$ cat src/rtl/spi_shift_engine.sv
// SPI master shift engine: one 8/16/24/32-bit frame per tx handshake, all four CPOL/CPHA modes.
// Frame = SETUP, 2N SCK half-periods, HOLD, each (div+1) cycles; tx_ready_o only in IDLE, rx has no backpressure.
module spi_shift_engine #(
    parameter int NSS_NUM = 4
) (
    input  logic               clk_i,
    input  logic               rst_n_i,
    input  logic               cpol_i,
    input  logic               cpha_i,
    input  logic               lsb_i,
    input  logic [7:0]         div_i,
    input  logic [1:0]         dtb_i,
    input  logic [NSS_NUM-1:0] nss_sel_i,
    input  logic               tx_valid_i,
    output logic               tx_ready_o,
    input  logic [31:0]        tx_data_i,
    output logic               rx_valid_o,
    output logic [31:0]        rx_data_o,
    output logic               busy_o,
    output logic               spi_sck_o,
    output logic               spi_mosi_o,
    input  logic               spi_miso_i,
    output logic [NSS_NUM-1:0] spi_nss_o
);
    typedef enum logic [1:0] {IDLE, SETUP, XFER, HOLD} state_t;

    state_t               state_q, state_d;
    logic [7:0]           hcnt_q, hcnt_d;
    logic [6:0]           ecnt_q, ecnt_d;
    logic [7:0]           div_q, div_d;
    logic [1:0]           dtb_q, dtb_d;
    logic                 cpol_q, cpol_d;
    logic                 cpha_q, cpha_d;
    logic                 lsb_q, lsb_d;
    logic [NSS_NUM-1:0]   nss_q, nss_d;
    logic                 sck_q, sck_d;
    logic                 mosi_q, mosi_d;
    logic                 rx_vld_q, rx_vld_d;
    logic [31:0]          tx_q, tx_d;
    logic [31:0]          rx_sh_q, rx_sh_d;
    logic [31:0]          rx_data_q, rx_data_d;

    logic hs, lead_edge, last_edge, sample_ev, shift_ev;

    // The next bit to transmit always sits at bit 0 (LSB-first) or bit N-1 (MSB-first).
    function automatic logic next_bit(input logic [31:0] d, input logic lsb, input logic [1:0] dtb);
        return lsb ? d[0] : d[{dtb, 3'b111}];
    endfunction

    function automatic logic [31:0] shift_tx(input logic [31:0] d, input logic lsb);
        return lsb ? (d >> 1) : (d << 1);
    endfunction

    // LSB-first bits enter at N-1 and drift down, so after N samples the first bit lands at 0.
    function automatic logic [31:0] shift_rx(input logic [31:0] r, input logic b,
                                             input logic lsb, input logic [1:0] dtb);
        return lsb ? ((r >> 1) | (32'(b) << {dtb, 3'b111})) : {r[30:0], b};
    endfunction

    assign hs        = tx_valid_i && (state_q == IDLE);
    assign lead_edge = ~ecnt_q[0];
    assign last_edge = (ecnt_q == {1'b0, dtb_q, 4'hF});
    assign sample_ev = cpha_q ? ~lead_edge : lead_edge;
    assign shift_ev  = cpha_q ? lead_edge : (~lead_edge && ~last_edge);

    always_comb begin
        state_d   = state_q;
        hcnt_d    = hcnt_q;
        ecnt_d    = ecnt_q;
        div_d     = div_q;
        dtb_d     = dtb_q;
        cpol_d    = cpol_q;
        cpha_d    = cpha_q;
        lsb_d     = lsb_q;
        nss_d     = nss_q;
        sck_d     = sck_q;
        mosi_d    = mosi_q;
        rx_vld_d  = 1'b0;
        tx_d      = tx_q;
        rx_sh_d   = rx_sh_q;
        rx_data_d = rx_data_q;
        case (state_q)
            IDLE: begin
                if (hs) begin
                    state_d = SETUP;
                    hcnt_d  = div_i;
                    div_d   = div_i;
                    dtb_d   = dtb_i;
                    cpol_d  = cpol_i;
                    cpha_d  = cpha_i;
                    lsb_d   = lsb_i;
                    nss_d   = nss_sel_i;
                    sck_d   = cpol_i;
                    rx_sh_d = '0;
                    // CPHA=0 presents bit 0 during SETUP; CPHA=1 shifts it out on the first leading edge.
                    mosi_d  = next_bit(tx_data_i, lsb_i, dtb_i);
                    tx_d    = cpha_i ? tx_data_i : shift_tx(tx_data_i, lsb_i);
                end
            end
            SETUP: begin
                if (hcnt_q == 8'd0) begin
                    state_d = XFER;
                    hcnt_d  = div_q;
                    ecnt_d  = 7'd0;
                end else begin
                    hcnt_d = hcnt_q - 8'd1;
                end
            end
            XFER: begin
                if (hcnt_q == 8'd0) begin
                    hcnt_d = div_q;
                    sck_d  = ~sck_q;
                    if (sample_ev) begin
                        rx_sh_d = shift_rx(rx_sh_q, spi_miso_i, lsb_q, dtb_q);
                    end
                    if (shift_ev) begin
                        mosi_d = next_bit(tx_q, lsb_q, dtb_q);
                        tx_d   = shift_tx(tx_q, lsb_q);
                    end
                    if (last_edge) begin
                        state_d = HOLD;
                    end else begin
                        ecnt_d = ecnt_q + 7'd1;
                    end
                end else begin
                    hcnt_d = hcnt_q - 8'd1;
                end
            end
            HOLD: begin
                if (hcnt_q == 8'd0) begin
                    state_d   = IDLE;
                    rx_data_d = rx_sh_q;
                    rx_vld_d  = 1'b1;
                    mosi_d    = 1'b0;
                end else begin
                    hcnt_d = hcnt_q - 8'd1;
                end
            end
            default: state_d = IDLE;
        endcase
    end

    always_ff @(posedge clk_i or negedge rst_n_i) begin
        if (!rst_n_i) begin
            state_q   <= IDLE;
            hcnt_q    <= '0;
            ecnt_q    <= '0;
            div_q     <= '0;
            dtb_q     <= '0;
            cpol_q    <= 1'b0;
            cpha_q    <= 1'b0;
            lsb_q     <= 1'b0;
            nss_q     <= '0;
            sck_q     <= 1'b0;
            mosi_q    <= 1'b0;
            rx_vld_q  <= 1'b0;
            tx_q      <= '0;
            rx_sh_q   <= '0;
            rx_data_q <= '0;
        end else begin
            state_q   <= state_d;
            hcnt_q    <= hcnt_d;
            ecnt_q    <= ecnt_d;
            div_q     <= div_d;
            dtb_q     <= dtb_d;
            cpol_q    <= cpol_d;
            cpha_q    <= cpha_d;
            lsb_q     <= lsb_d;
            nss_q     <= nss_d;
            sck_q     <= sck_d;
            mosi_q    <= mosi_d;
            rx_vld_q  <= rx_vld_d;
            tx_q      <= tx_d;
            rx_sh_q   <= rx_sh_d;
            rx_data_q <= rx_data_d;
        end
    end

    assign tx_ready_o = (state_q == IDLE);
    assign busy_o     = (state_q != IDLE);
    assign rx_valid_o = rx_vld_q;
    assign rx_data_o  = rx_data_q;
    assign spi_sck_o  = sck_q;
    assign spi_mosi_o = mosi_q;
    assign spi_nss_o  = (state_q == IDLE) ? {NSS_NUM{1'b1}} : ~nss_q;

endmodule

$ cat config.mk
export PLATFORM = asap7
export DESIGN_NAME = spi_shift_engine
export DESIGN_NICKNAME = d
export VERILOG_FILES = /design/src/rtl/spi_shift_engine.sv
export SDC_FILE = /design/constraint.sdc
export NUM_CORES = 1
export LEC_CHECK = 0
export ABC_AREA = 1
export BUFFER_PORTS_ARGS = -buffer_cell BUFx3_ASAP7_75t_R
export CAP_MARGIN = 20
export CORE_MARGIN = 1
export CORE_UTILIZATION = 60
export CORNER = TC
export CTS_BUF_LIST = BUFx8_ASAP7_75t_R
export CTS_CLUSTER_SIZE = 10
export DETAILED_ROUTE_END_ITERATION = 16
export PLACE_DENSITY = 0.92
export SLEW_MARGIN = 20
export SYNTH_ARGS = -nofsm -noshare
export SYNTH_HDL_FRONTEND = slang
export SYNTH_SLANG_ARGS = --single-unit
$ cat constraint.sdc
# times in ps, capacitances in fF
create_clock -name clk_i -period 405 [get_ports clk_i]
set_input_delay 101.25 -clock clk_i [delete_from_list [all_inputs] [get_ports clk_i]]
set_output_delay 101.25 -clock clk_i [all_outputs]
set_load 2 [all_outputs]
==> results of run 1 <==
## placed cells by master (no fill, tap or decap), types with 17 or more instances in the layout
master       synthesis  routed
TIEHIx1              1     132
AOI21x1             83      83
NAND2x1             70      70
INVx1              167     168
OA21x2              43      43
OAI21x1             54      54
AO21x1             123     123
AO22x1              34      34
DFFASRHQNx1        132     132
BUFx8                0      17
AOI22x1             28      28
BUFx3               13     104
NOR2x1             143     143
## layout make-up
class,instances,area [um2]
Timing Repair Buffer,114,10.6
Tap cell,106,3.09
Sequential cell,132,50.0
Tie cell,132,5.77
Clock inverter,15,1.72
Fill cell,972,61.3
Multi-Input combinational cell,623,64.2
Inverter,170,7.49
Clock buffer,17,2.97
## power groups by stage
stage                     logic (mW)  registers, mW  clock network [mW]
after floorplan                0.634          0.498                   0
after CTS                      0.705          0.513               0.327
after global placement         0.690          0.517                   0
after detailed placement       0.701          0.519                   0
after global routing           0.741          0.520               0.340
final                          0.707          0.514               0.326
## cells by family (layout without fill, tap and decap cells)
| logic type | Yosys count | after routing |
|---|---|---|
| other | 1 | 132 |
| AND/OR/NAND/NOR | 244 | 244 |
| XOR/XNOR | 9 | 9 |
| flip-flops | 132 | 132 |
| AO/OA/AOI/OAI | 370 | 370 |
| buffers and inverters | 233 | 316 |
## worst max-delay path: stages (launching register included)
cell         delay [ps]
DFFASRHQNx1          63
BUFx3                32
AND2x2               51
INVx1                37
BUFx3                30
## metrics by stage
step                      instance area (um2)  std cells  total power [mW]
after global routing                      146       1309              1.60
after detailed placement                  141       1277              1.22
final                                     146       1309              1.55
after CTS                                 146       1309              1.54
after global placement                    141       1277              1.21
after floorplan                           133       1120              1.13
## routing by layer
layer | up-vias | GRT usage [%] | wire, um
M4 | 69 | 2.98 | 288
M3 | 637 | 21.9 | 1220
M1 | 3465 | - | -
M7 | - | 0 | 0
M5 | 0 | 2.37 | 55
M2 | 4854 | 25.6 | 828
M6 | 0 | 0 | 0
## worst max-delay path by stage
stage | from | to | cells after the start
after floorplan | hcnt_q[0] | rx_sh_q[24] | 9
after global placement | hcnt_q[0] | tx_q[12] | 8
after detailed placement | hcnt_q[0] | tx_q[13] | 8
after CTS | state_q[1] | busy_o | 4
after global routing | state_q[1] | busy_o | 4
final | state_q[1] | busy_o | 4
## sequential cells by signal, indices dropped and copies added, names as in the netlist
| signal | count |
|---|---|
| rx_valid_o | 1 |
| rx_data_o | 32 |
| state_q | 2 |
| rx_sh_q | 32 |
| nss_q | 4 |
| lsb_q | 1 |
| tx_q | 32 |
| dtb_q | 2 |
| div_q | 8 |
| cpha_q | 1 |
| spi_sck_o | 1 |
| hcnt_q | 8 |
| spi_mosi_o | 1 |
| ecnt_q | 7 |
==> results.md, run 1 <==
- Status: complete, no violations
- Adder-Cell Fraction of Synth Area: 0%
- Worst EP required: 304 ps
- Setup CP Type: register to output pin
- Ys flop type: DFFASRHQNx1
- Lkg Pwr: 104 nW
- Seq/Total Area, Yosys: 39.5%
- Comb power frac: 45.7%
- Area contributors post-synth: DFFASRHQNx1, NOR2x1, AO21x1
- Synth cell count leaders: INVx1, NOR2x1, DFFASRHQNx1, AO21x1, AOI21x1
- Initial core utilization: 61.2%
- Die X: 16.5 um
- Final TNS setup: 0 ps
- R2R Setup Slk: 42 ps
- PD cells: 10600 mW/mm2
- Clk buf depth: 2
- Async SR Flop Fraction: 100%
- Clk network pwr share: 21.1%
- CTS tree: done
- Routed via count: 9025
- Max Cap Viol: 0
- Hold_buf cts: 0
- Fmax: 2630 MHz
- IO Pins: 94
- Crit end category: output pin
- Yosys top cell area share: 39.5%
- Largest family of logic cells by synthesized area: compound AO/OA/AOI/OAI gates
- WL final: 2.39 mm
- CORE AREA: 207 um2
- CP arrival: 279 ps
- Setup bufs post-CTS: 0
- First-pass GRT wire length: 3.95 mm
- Place WS: 50.0 ps
- Largest net degree at the start of global routing: 73
- Max IR drop VDD: 0.00547 V
- CTS Buf Count: 17
- Die area: 273 um2
- CP Max Fanout: 15
- DRT antenna net count: 0
- Final WS setup: 24.4 ps
- Cell Area, Synth: 127 um2
- Port bufs: 93
- DR WL/cell: 1.83 um
- Compound-Gate Fraction of Synth Area: 31.8%
- Final Hold Fails: 0
- WHS: 45.0 ps
- Tcrit/Tclk final: 94.0%
- Share of cells above drive strength 1: 18.5%
- Clk slew on worst S/H paths: 17 ps
- DRT Pass-1 Iters: 4
- Post-Syn Instances: 989
- Total clock sinks: 132
- Most frequent cell after synthesis: INVx1
- Routability cong.: 0.567
- Clk Latency, worst-skew pair: 63 ps
- Layout Utilization: 70.4%
- Synthesized area per cell: 0.128 um2
- CP Launch Type: register
- Die Ht: 16.5 um
- Endpoints failing setup: 0
- GRT Overall Usage: 10.8%
- Switching Fraction: 43.5%
- H-tree lvl count: 4
- DRC: 0
- CTS root buf: BUFx8
- Final Skew: 3.74 ps
- Initial DRC count: 301
- Via density: 6.89
- Synth Warn #: 1
- Worst Tran Pin Value: 215 ps
- Tmin final: 381 ps
- Min-delay worst type: input port to async pin
- RR Endpoint: rx_data_o[3]
- Simple-Gate Fraction of Synth Area: 17.7%
- Internal power: 0.873 mW
- DP Wirelength: 1.70 mm
- Number of global-route vias before repair: 8492
- RSZ-0062 raised after global routing: no
- Top cell type by total area after synthesis: DFFASRHQNx1
- Net switching power: 0.673 mW
- Layout net count: 1243
- Worst reg2reg path depth: 8
- Relative slew slack: 32.8%
- Row count: 53
- Worst r2r src: hcnt_q[0]
- Sequential fraction of design power: 33.2%
- P&R area growth vs syn: 15.0%
- Post-synthesis xor/xnor area fraction: 1.14%
- Resize count post-CTS: 0
- Number of library cell types mapped by synthesis: 32
- Ant. Diodes: 0
- GRT overflow: 0
- Flops & latches, synth: 132
- Max-slew violations: 0
Power figures use the tool's default switching activity.
==> inputs of run 2 (changes only) <==
--- a/config.mk
+++ b/config.mk
@@ -14,7 +14,7 @@
 export CTS_BUF_LIST = BUFx8_ASAP7_75t_R
 export CTS_CLUSTER_SIZE = 10
 export DETAILED_ROUTE_END_ITERATION = 16
-export PLACE_DENSITY = 0.92
+export PLACE_DENSITY = 0.82
 export SLEW_MARGIN = 20
 export SYNTH_ARGS = -nofsm -noshare
 export SYNTH_HDL_FRONTEND = slang
==> run 2 against run 1 <==
Net effect:
- total power is 1.7% higher
- non-clock buffer count is 1 higher
- fmax is 2.4% lower
- design area is 0.88% higher
- sequential cell count stayed put
- sequential power hardly changed
- worst hold slack better by 2.5 ps
- cell count hardly changed
==> results.md, run 2 (synthesis gave the netlist of run 1 again) <==
- Status: complete, no violations
- WHS: 47.5 ps (+2.55 ps)
- GRT Overall Usage: 10.8% (-0.036 points)
- Hold_buf cts: 0 (unchanged)
- H-tree lvl count: 4 (unchanged)
- Number of global-route vias before repair: 8350 (-1.7%)
- Placed Cells: 1278 (+0.078%)
- Worst EP required: 304 ps (about the same)
- Resize count post-CTS: 0 (unchanged)
- Initial core utilization: 61.2% (unchanged)
- CTS root buf: BUFx8
- Clk Latency, worst-skew pair: 64 ps (+2 ps)
- Port bufs: 93 (unchanged)
- Max incr delay on CP: 64 ps (about the same)
- Endpoints failing setup: 0 (unchanged)
- Fmax: 2570 MHz (-2.4%)
- Most used cell, CP: BUFx3
- DRT Pass-1 Iters: 4 (unchanged)
- CTS tree: done
- Setup CP Type: register to output pin
- DRT antenna net count: 0 (unchanged)
- Tcrit/Tclk final: 96.2% (+2.3 points)
- Top Family by Delay on Critical Path: buffers and inverters
- Clk slew on worst S/H paths: 20 ps (+3 ps)
- Final TNS setup: 0 ps (unchanged)
- Most common cell after layout, fill and taps aside: INVx1
- Clk buf depth: 2 (unchanged)
- Row count: 53 (unchanged)
- IO Pins: 94 (unchanged)
- Die area: 273 um2 (unchanged)
- Commonest non-fill, non-tap cells in the layout: INVx1, NOR2x1, DFFASRHQNx1, TIEHIx1, AO21x1
- Initial DRC count: 220 (-27%)
- CP arrival: 289 ps (+9 ps)
- CP Launch Type: register
- Routability cong.: 0.571 (+0.72%)
- Routed length on M4: 263 um (-8.7%)
- WL final: 2.38 mm (-0.25%)
- Share of cells above drive strength 1: 18.6% (+0.15 points)
- Worst-path cell chain: BUFx3 -> AND2x2 -> INVx1 -> BUFx3
- Die Ht: 16.5 um (unchanged)
- Max Cap Viol: 0 (unchanged)
- CORE AREA: 207 um2 (unchanged)
- Worst Tran Pin Value: 150 ps (-65.0 ps)
- Largest net degree at the start of global routing: 51 (-30%)
- Setup bufs post-CTS: 0 (unchanged)
- Non-Filler Instances: 1310 (+0.076%)
- Tmin final: 390 ps (+9.21 ps)
- Lkg Pwr: 105 nW (+0.88%)
- Max IR drop VDD: 0.00414 V (-24%)
- Final WS setup: 15.2 ps (-9.21 ps)
- CP Max Fanout: 15 (unchanged)
- DR WL/cell: 1.82 um (-0.33%)
- Final Hold Fails: 0 (unchanged)
- Via density: 6.95 (+0.81%)
- Max-slew violations: 0 (unchanged)
- DRC: 0 (unchanged)
- Ant. Diodes: 0 (unchanged)
- CTS Buf Count: 17 (unchanged)
- Min-delay worst type: input port to async pin
- PD cells: 10700 mW/mm2 (+0.79%)
- Wire length on M3: 1.18 mm (-2.8%)
- Slowest cell on crit path: DFFASRHQNx1
- Die X: 16.5 um (unchanged)
- Place WS: 44.6 ps (-5.43 ps)
- Final Skew: 4.74 ps (+0.997 ps)
- Critical path buffer and inverter count: 3 (unchanged)
- GRT overflow: 0 (unchanged)
- P&R area growth vs syn: 16.0%
- Fill count: 1121 (+15%)
- DP Wirelength: 1.67 mm (-1.3%)
- First-pass GRT wire length: 3.96 mm (+0.23%)
- Total clock sinks: 132 (unchanged)
- Relative slew slack: 53.1% (+20 points)
- M2 Routed Length: 877 um (+5.9%)
- Routed via count: 9105 (+0.89%)
- Crit end category: output pin
- Total power: 1.57 mW (+1.7%)
- RSZ-0062 raised after global routing: no
- Layout net count: 1244 (+0.080%)
-- run 2: path summary, 6_finish.rpt --
check,cells after the start,endpoint,slack [ps],from
worst max-delay path,4,busy_o,15,state_q[1]
worst min-delay path,1,rx_data_o[3],48,rst_n_i
worst max register to register,8,rx_data_o[5],31,hcnt_q[0]
worst min register to register,2,rx_data_o[26],70,rx_data_o[26]
max in group asynchronous,2,div_q[4],245,rst_n_i
min in group clk_i,2,nss_q[3],57,nss_sel_i[3]
-- run 2: area by class of cell --
class	instances	area, um2	share of cell area, %
Tap cell	106	3.09	2.10
Multi-Input combinational cell	623	64.2	43.6
Tie cell	132	5.77	3.92
Sequential cell	132	50.0	34.0
Inverter	170	7.49	5.09
Clock inverter	13	2.45	1.66
Clock buffer	19	3.32	2.26
Timing Repair Buffer	115	10.8	7.32
-- run 2: power by group --
group	leakage [nW]	internal [mW]	switching [mW]
Clock	6.29	0.180	0.179
Combinational	78.2	0.284	0.413
Sequential	20.9	0.427	0.0901
-- run 2: per-layer routing --
metal | vias to the layer above | global-route usage, % | share of wire, %
M7 | - | 0 | 0
M6 | 0 | 0 | 0
M5 | 2 | 2.72 | 2.4
M4 | 62 | 2.66 | 11
M3 | 605 | 21.1 | 50
M2 | 4969 | 26.4 | 37
M1 | 3467 | - | -
-- run 2: metrics by stage --
stage	utilization (%)	cell area, um2
after CTS	71.0	147
after global placement	68.3	141
after floorplan	-	133
after global routing	71.0	147
final	71.0	147
after detailed placement	68.3	141
==> inputs of run 3 (changes only) <==
--- a/config.mk
+++ b/config.mk
@@ -14,7 +14,7 @@
 export CTS_BUF_LIST = BUFx8_ASAP7_75t_R
 export CTS_CLUSTER_SIZE = 10
 export DETAILED_ROUTE_END_ITERATION = 16
-export PLACE_DENSITY = 0.82
+export PLACE_DENSITY_LB_ADDON = 0.3
 export SLEW_MARGIN = 20
 export SYNTH_ARGS = -nofsm -noshare
 export SYNTH_HDL_FRONTEND = slang
==> run 3 against run 2 <==
Net effect:
- worst hold slack better by 3.9 ps
- global-route usage barely moved
- core utilization is 0.48 points lower
- non-clock buffer count stayed put
- critical path depth is the same
- worst setup slack better by 6.4 ps
- total power down 1.1%
==> results.md, run 3 (synthesis gave the netlist of run 1 again) <==
- Status: complete, no violations
- Largest net degree at the start of global routing: 62 (+22%)
- CP Launch Type: register
- Total clock sinks: 132 (unchanged)
- Routed via count: 9073 (-0.35%)
- First-pass GRT wire length: 3.97 mm (+0.13%)
- Worst reg2reg path depth: 8 (unchanged)
- Final Skew: 4.28 ps (-0.464 ps)
- Final WS setup: 21.6 ps (+6.44 ps)
- Placed Area: 141 um2 (-0.12%)
- Clk buf depth: 2 (unchanged)
- Resize count post-CTS: 0 (unchanged)
- Clk Latency, worst-skew pair: 64 ps (about the same)
- Share of cells above drive strength 1: 18.6% (unchanged)
- WHS: 51.5 ps (+3.92 ps)
- Hold_buf cts: 0 (unchanged)
- Worst r2r src: hcnt_q[0]
- Register area: 50.0 um2 (unchanged)
- Die Ht: 16.5 um (unchanged)
- CORE AREA: 207 um2 (unchanged)
- CTS tree: done
- Worst EP required: 304 ps (about the same)
- Most common cell after layout, fill and taps aside: INVx1
- Min-delay worst type: input port to async pin
- Total power: 1.55 mW (-1.1%)
- Row count: 53 (unchanged)
- Lkg Pwr: 105 nW (-0.52%)
- CTS root buf: BUFx8
- Final TNS setup: 0 ps (unchanged)
- CTS Buf Count: 17 (unchanged)
- GRT overflow: 0 (unchanged)
- R2R Setup Slk: 44 ps (+13 ps)
- Tmin final: 383 ps (-6.44 ps)
- Fill count: 1116 (-0.45%)
- Max Cap Viol: 0 (unchanged)
- DR WL/cell: 1.80 um (-0.88%)
- IO Pins: 94 (unchanged)
- Initial DRC count: 187 (-15%)
- Worst Tran Pin Value: 214 ps (+64.2 ps)
- Max incr delay on CP: 63 ps (about the same)
- Initial core utilization: 61.2% (unchanged)
- DRT antenna net count: 0 (unchanged)
- RR Endpoint: rx_data_o[5]
- Final Hold Fails: 0 (unchanged)
- Commonest non-fill, non-tap cells in the layout: INVx1, NOR2x1, DFFASRHQNx1, TIEHIx1, AO21x1
- Die X: 16.5 um (unchanged)
- CP arrival: 282 ps (-6 ps)
- PD cells: 10600 mW/mm2 (-0.45%)
- H-tree lvl count: 4 (unchanged)
- Ant. Diodes: 0 (unchanged)
- Tcrit/Tclk final: 94.7% (-1.6 points)
- Final Instance Area: 146 um2 (-0.67%)
- Slowest cell on crit path: DFFASRHQNx1
- DP Wirelength: 1.69 mm (+0.84%)
- Most used cell, CP: BUFx3
- Relative slew slack: 33.0% (-20 points)
- Max IR drop VDD: 0.00456 V (+10%)
- Via density: 6.93 (-0.35%)
- Die area: 273 um2 (unchanged)
- Setup bufs post-CTS: 0 (unchanged)
- Layout net count: 1244 (unchanged)
- Place WS: 31.5 ps (-13.1 ps)
- Fmax: 2610 MHz (+1.7%)
- RSZ-0062 raised after global routing: no
- DRC: 0 (unchanged)
- P&R area growth vs syn: 15.2%
- Area occupied by multi-input gates: 64.2 um2 (unchanged)
- Port bufs: 93 (unchanged)
- Setup CP Type: register to output pin
- Worst-path cell chain: BUFx3 -> AND2x2 -> INVx1 -> BUFx3
- Routability cong.: 0.554 (-3.0%)
- DRT Pass-1 Iters: 4 (unchanged)
- Crit end category: output pin
- WL final: 2.36 mm (-0.88%)
- GRT Overall Usage: 10.7% (-0.032 points)
- Max-slew violations: 0 (unchanged)
- Clk slew on worst S/H paths: 18 ps (-2 ps)
- CP Max Fanout: 15 (unchanged)
- Number of global-route vias before repair: 8360 (+0.12%)
- Endpoints failing setup: 0 (unchanged)
[run 3: final cells by class]
cell class | instances | area share (%)
Clock inverter | 13 | 1.12
Tie cell | 132 | 3.95
Timing Repair Buffer | 115 | 7.25
Clock buffer | 19 | 2.27
Multi-Input combinational cell | 623 | 43.9
Sequential cell | 132 | 34.2
Tap cell | 106 | 2.12
Inverter | 170 | 5.13
[run 3: worst max-delay path, delay by kind of cell (launching register included)]
family	cells	cell delay, ps
AND/OR/NAND/NOR	1	51
flip-flops	1	63
buffers and inverters	3	101
[run 3: per-layer routing]
layer	wire [um]	track usage, %
M5	53	2.72
M4	250	2.90
M7	0	0
M3	1200	21.7
M6	0	0
M2	858	25.3
[run 3: where the power goes]
group          switching (mW)  internal (mW)  total (mW)
sequential             0.0908          0.427       0.518
clock                   0.167          0.175       0.342
combinational           0.411          0.283       0.694
[run 3: worst max-delay path by stage]
stage | start | end | slack, ps
detailed placement | cpha_i | tx_q[30] | 32
CTS | state_q[1] | busy_o | 20
floorplan | hcnt_q[0] | rx_sh_q[24] | 85
global route | state_q[1] | busy_o | 11
global placement | cpha_i | tx_q[30] | 34
finish | state_q[1] | busy_o | 22
[run 3: metrics by stage]
| step | cells | utilization, % |
|---|---|---|
| detailed placement | 1278 | 68.2 |
| global placement | 1278 | 68.2 |
| CTS | 1310 | 70.6 |
| global route | 1310 | 70.6 |
| floorplan | 1120 | - |
| finish | 1310 | 70.6 |
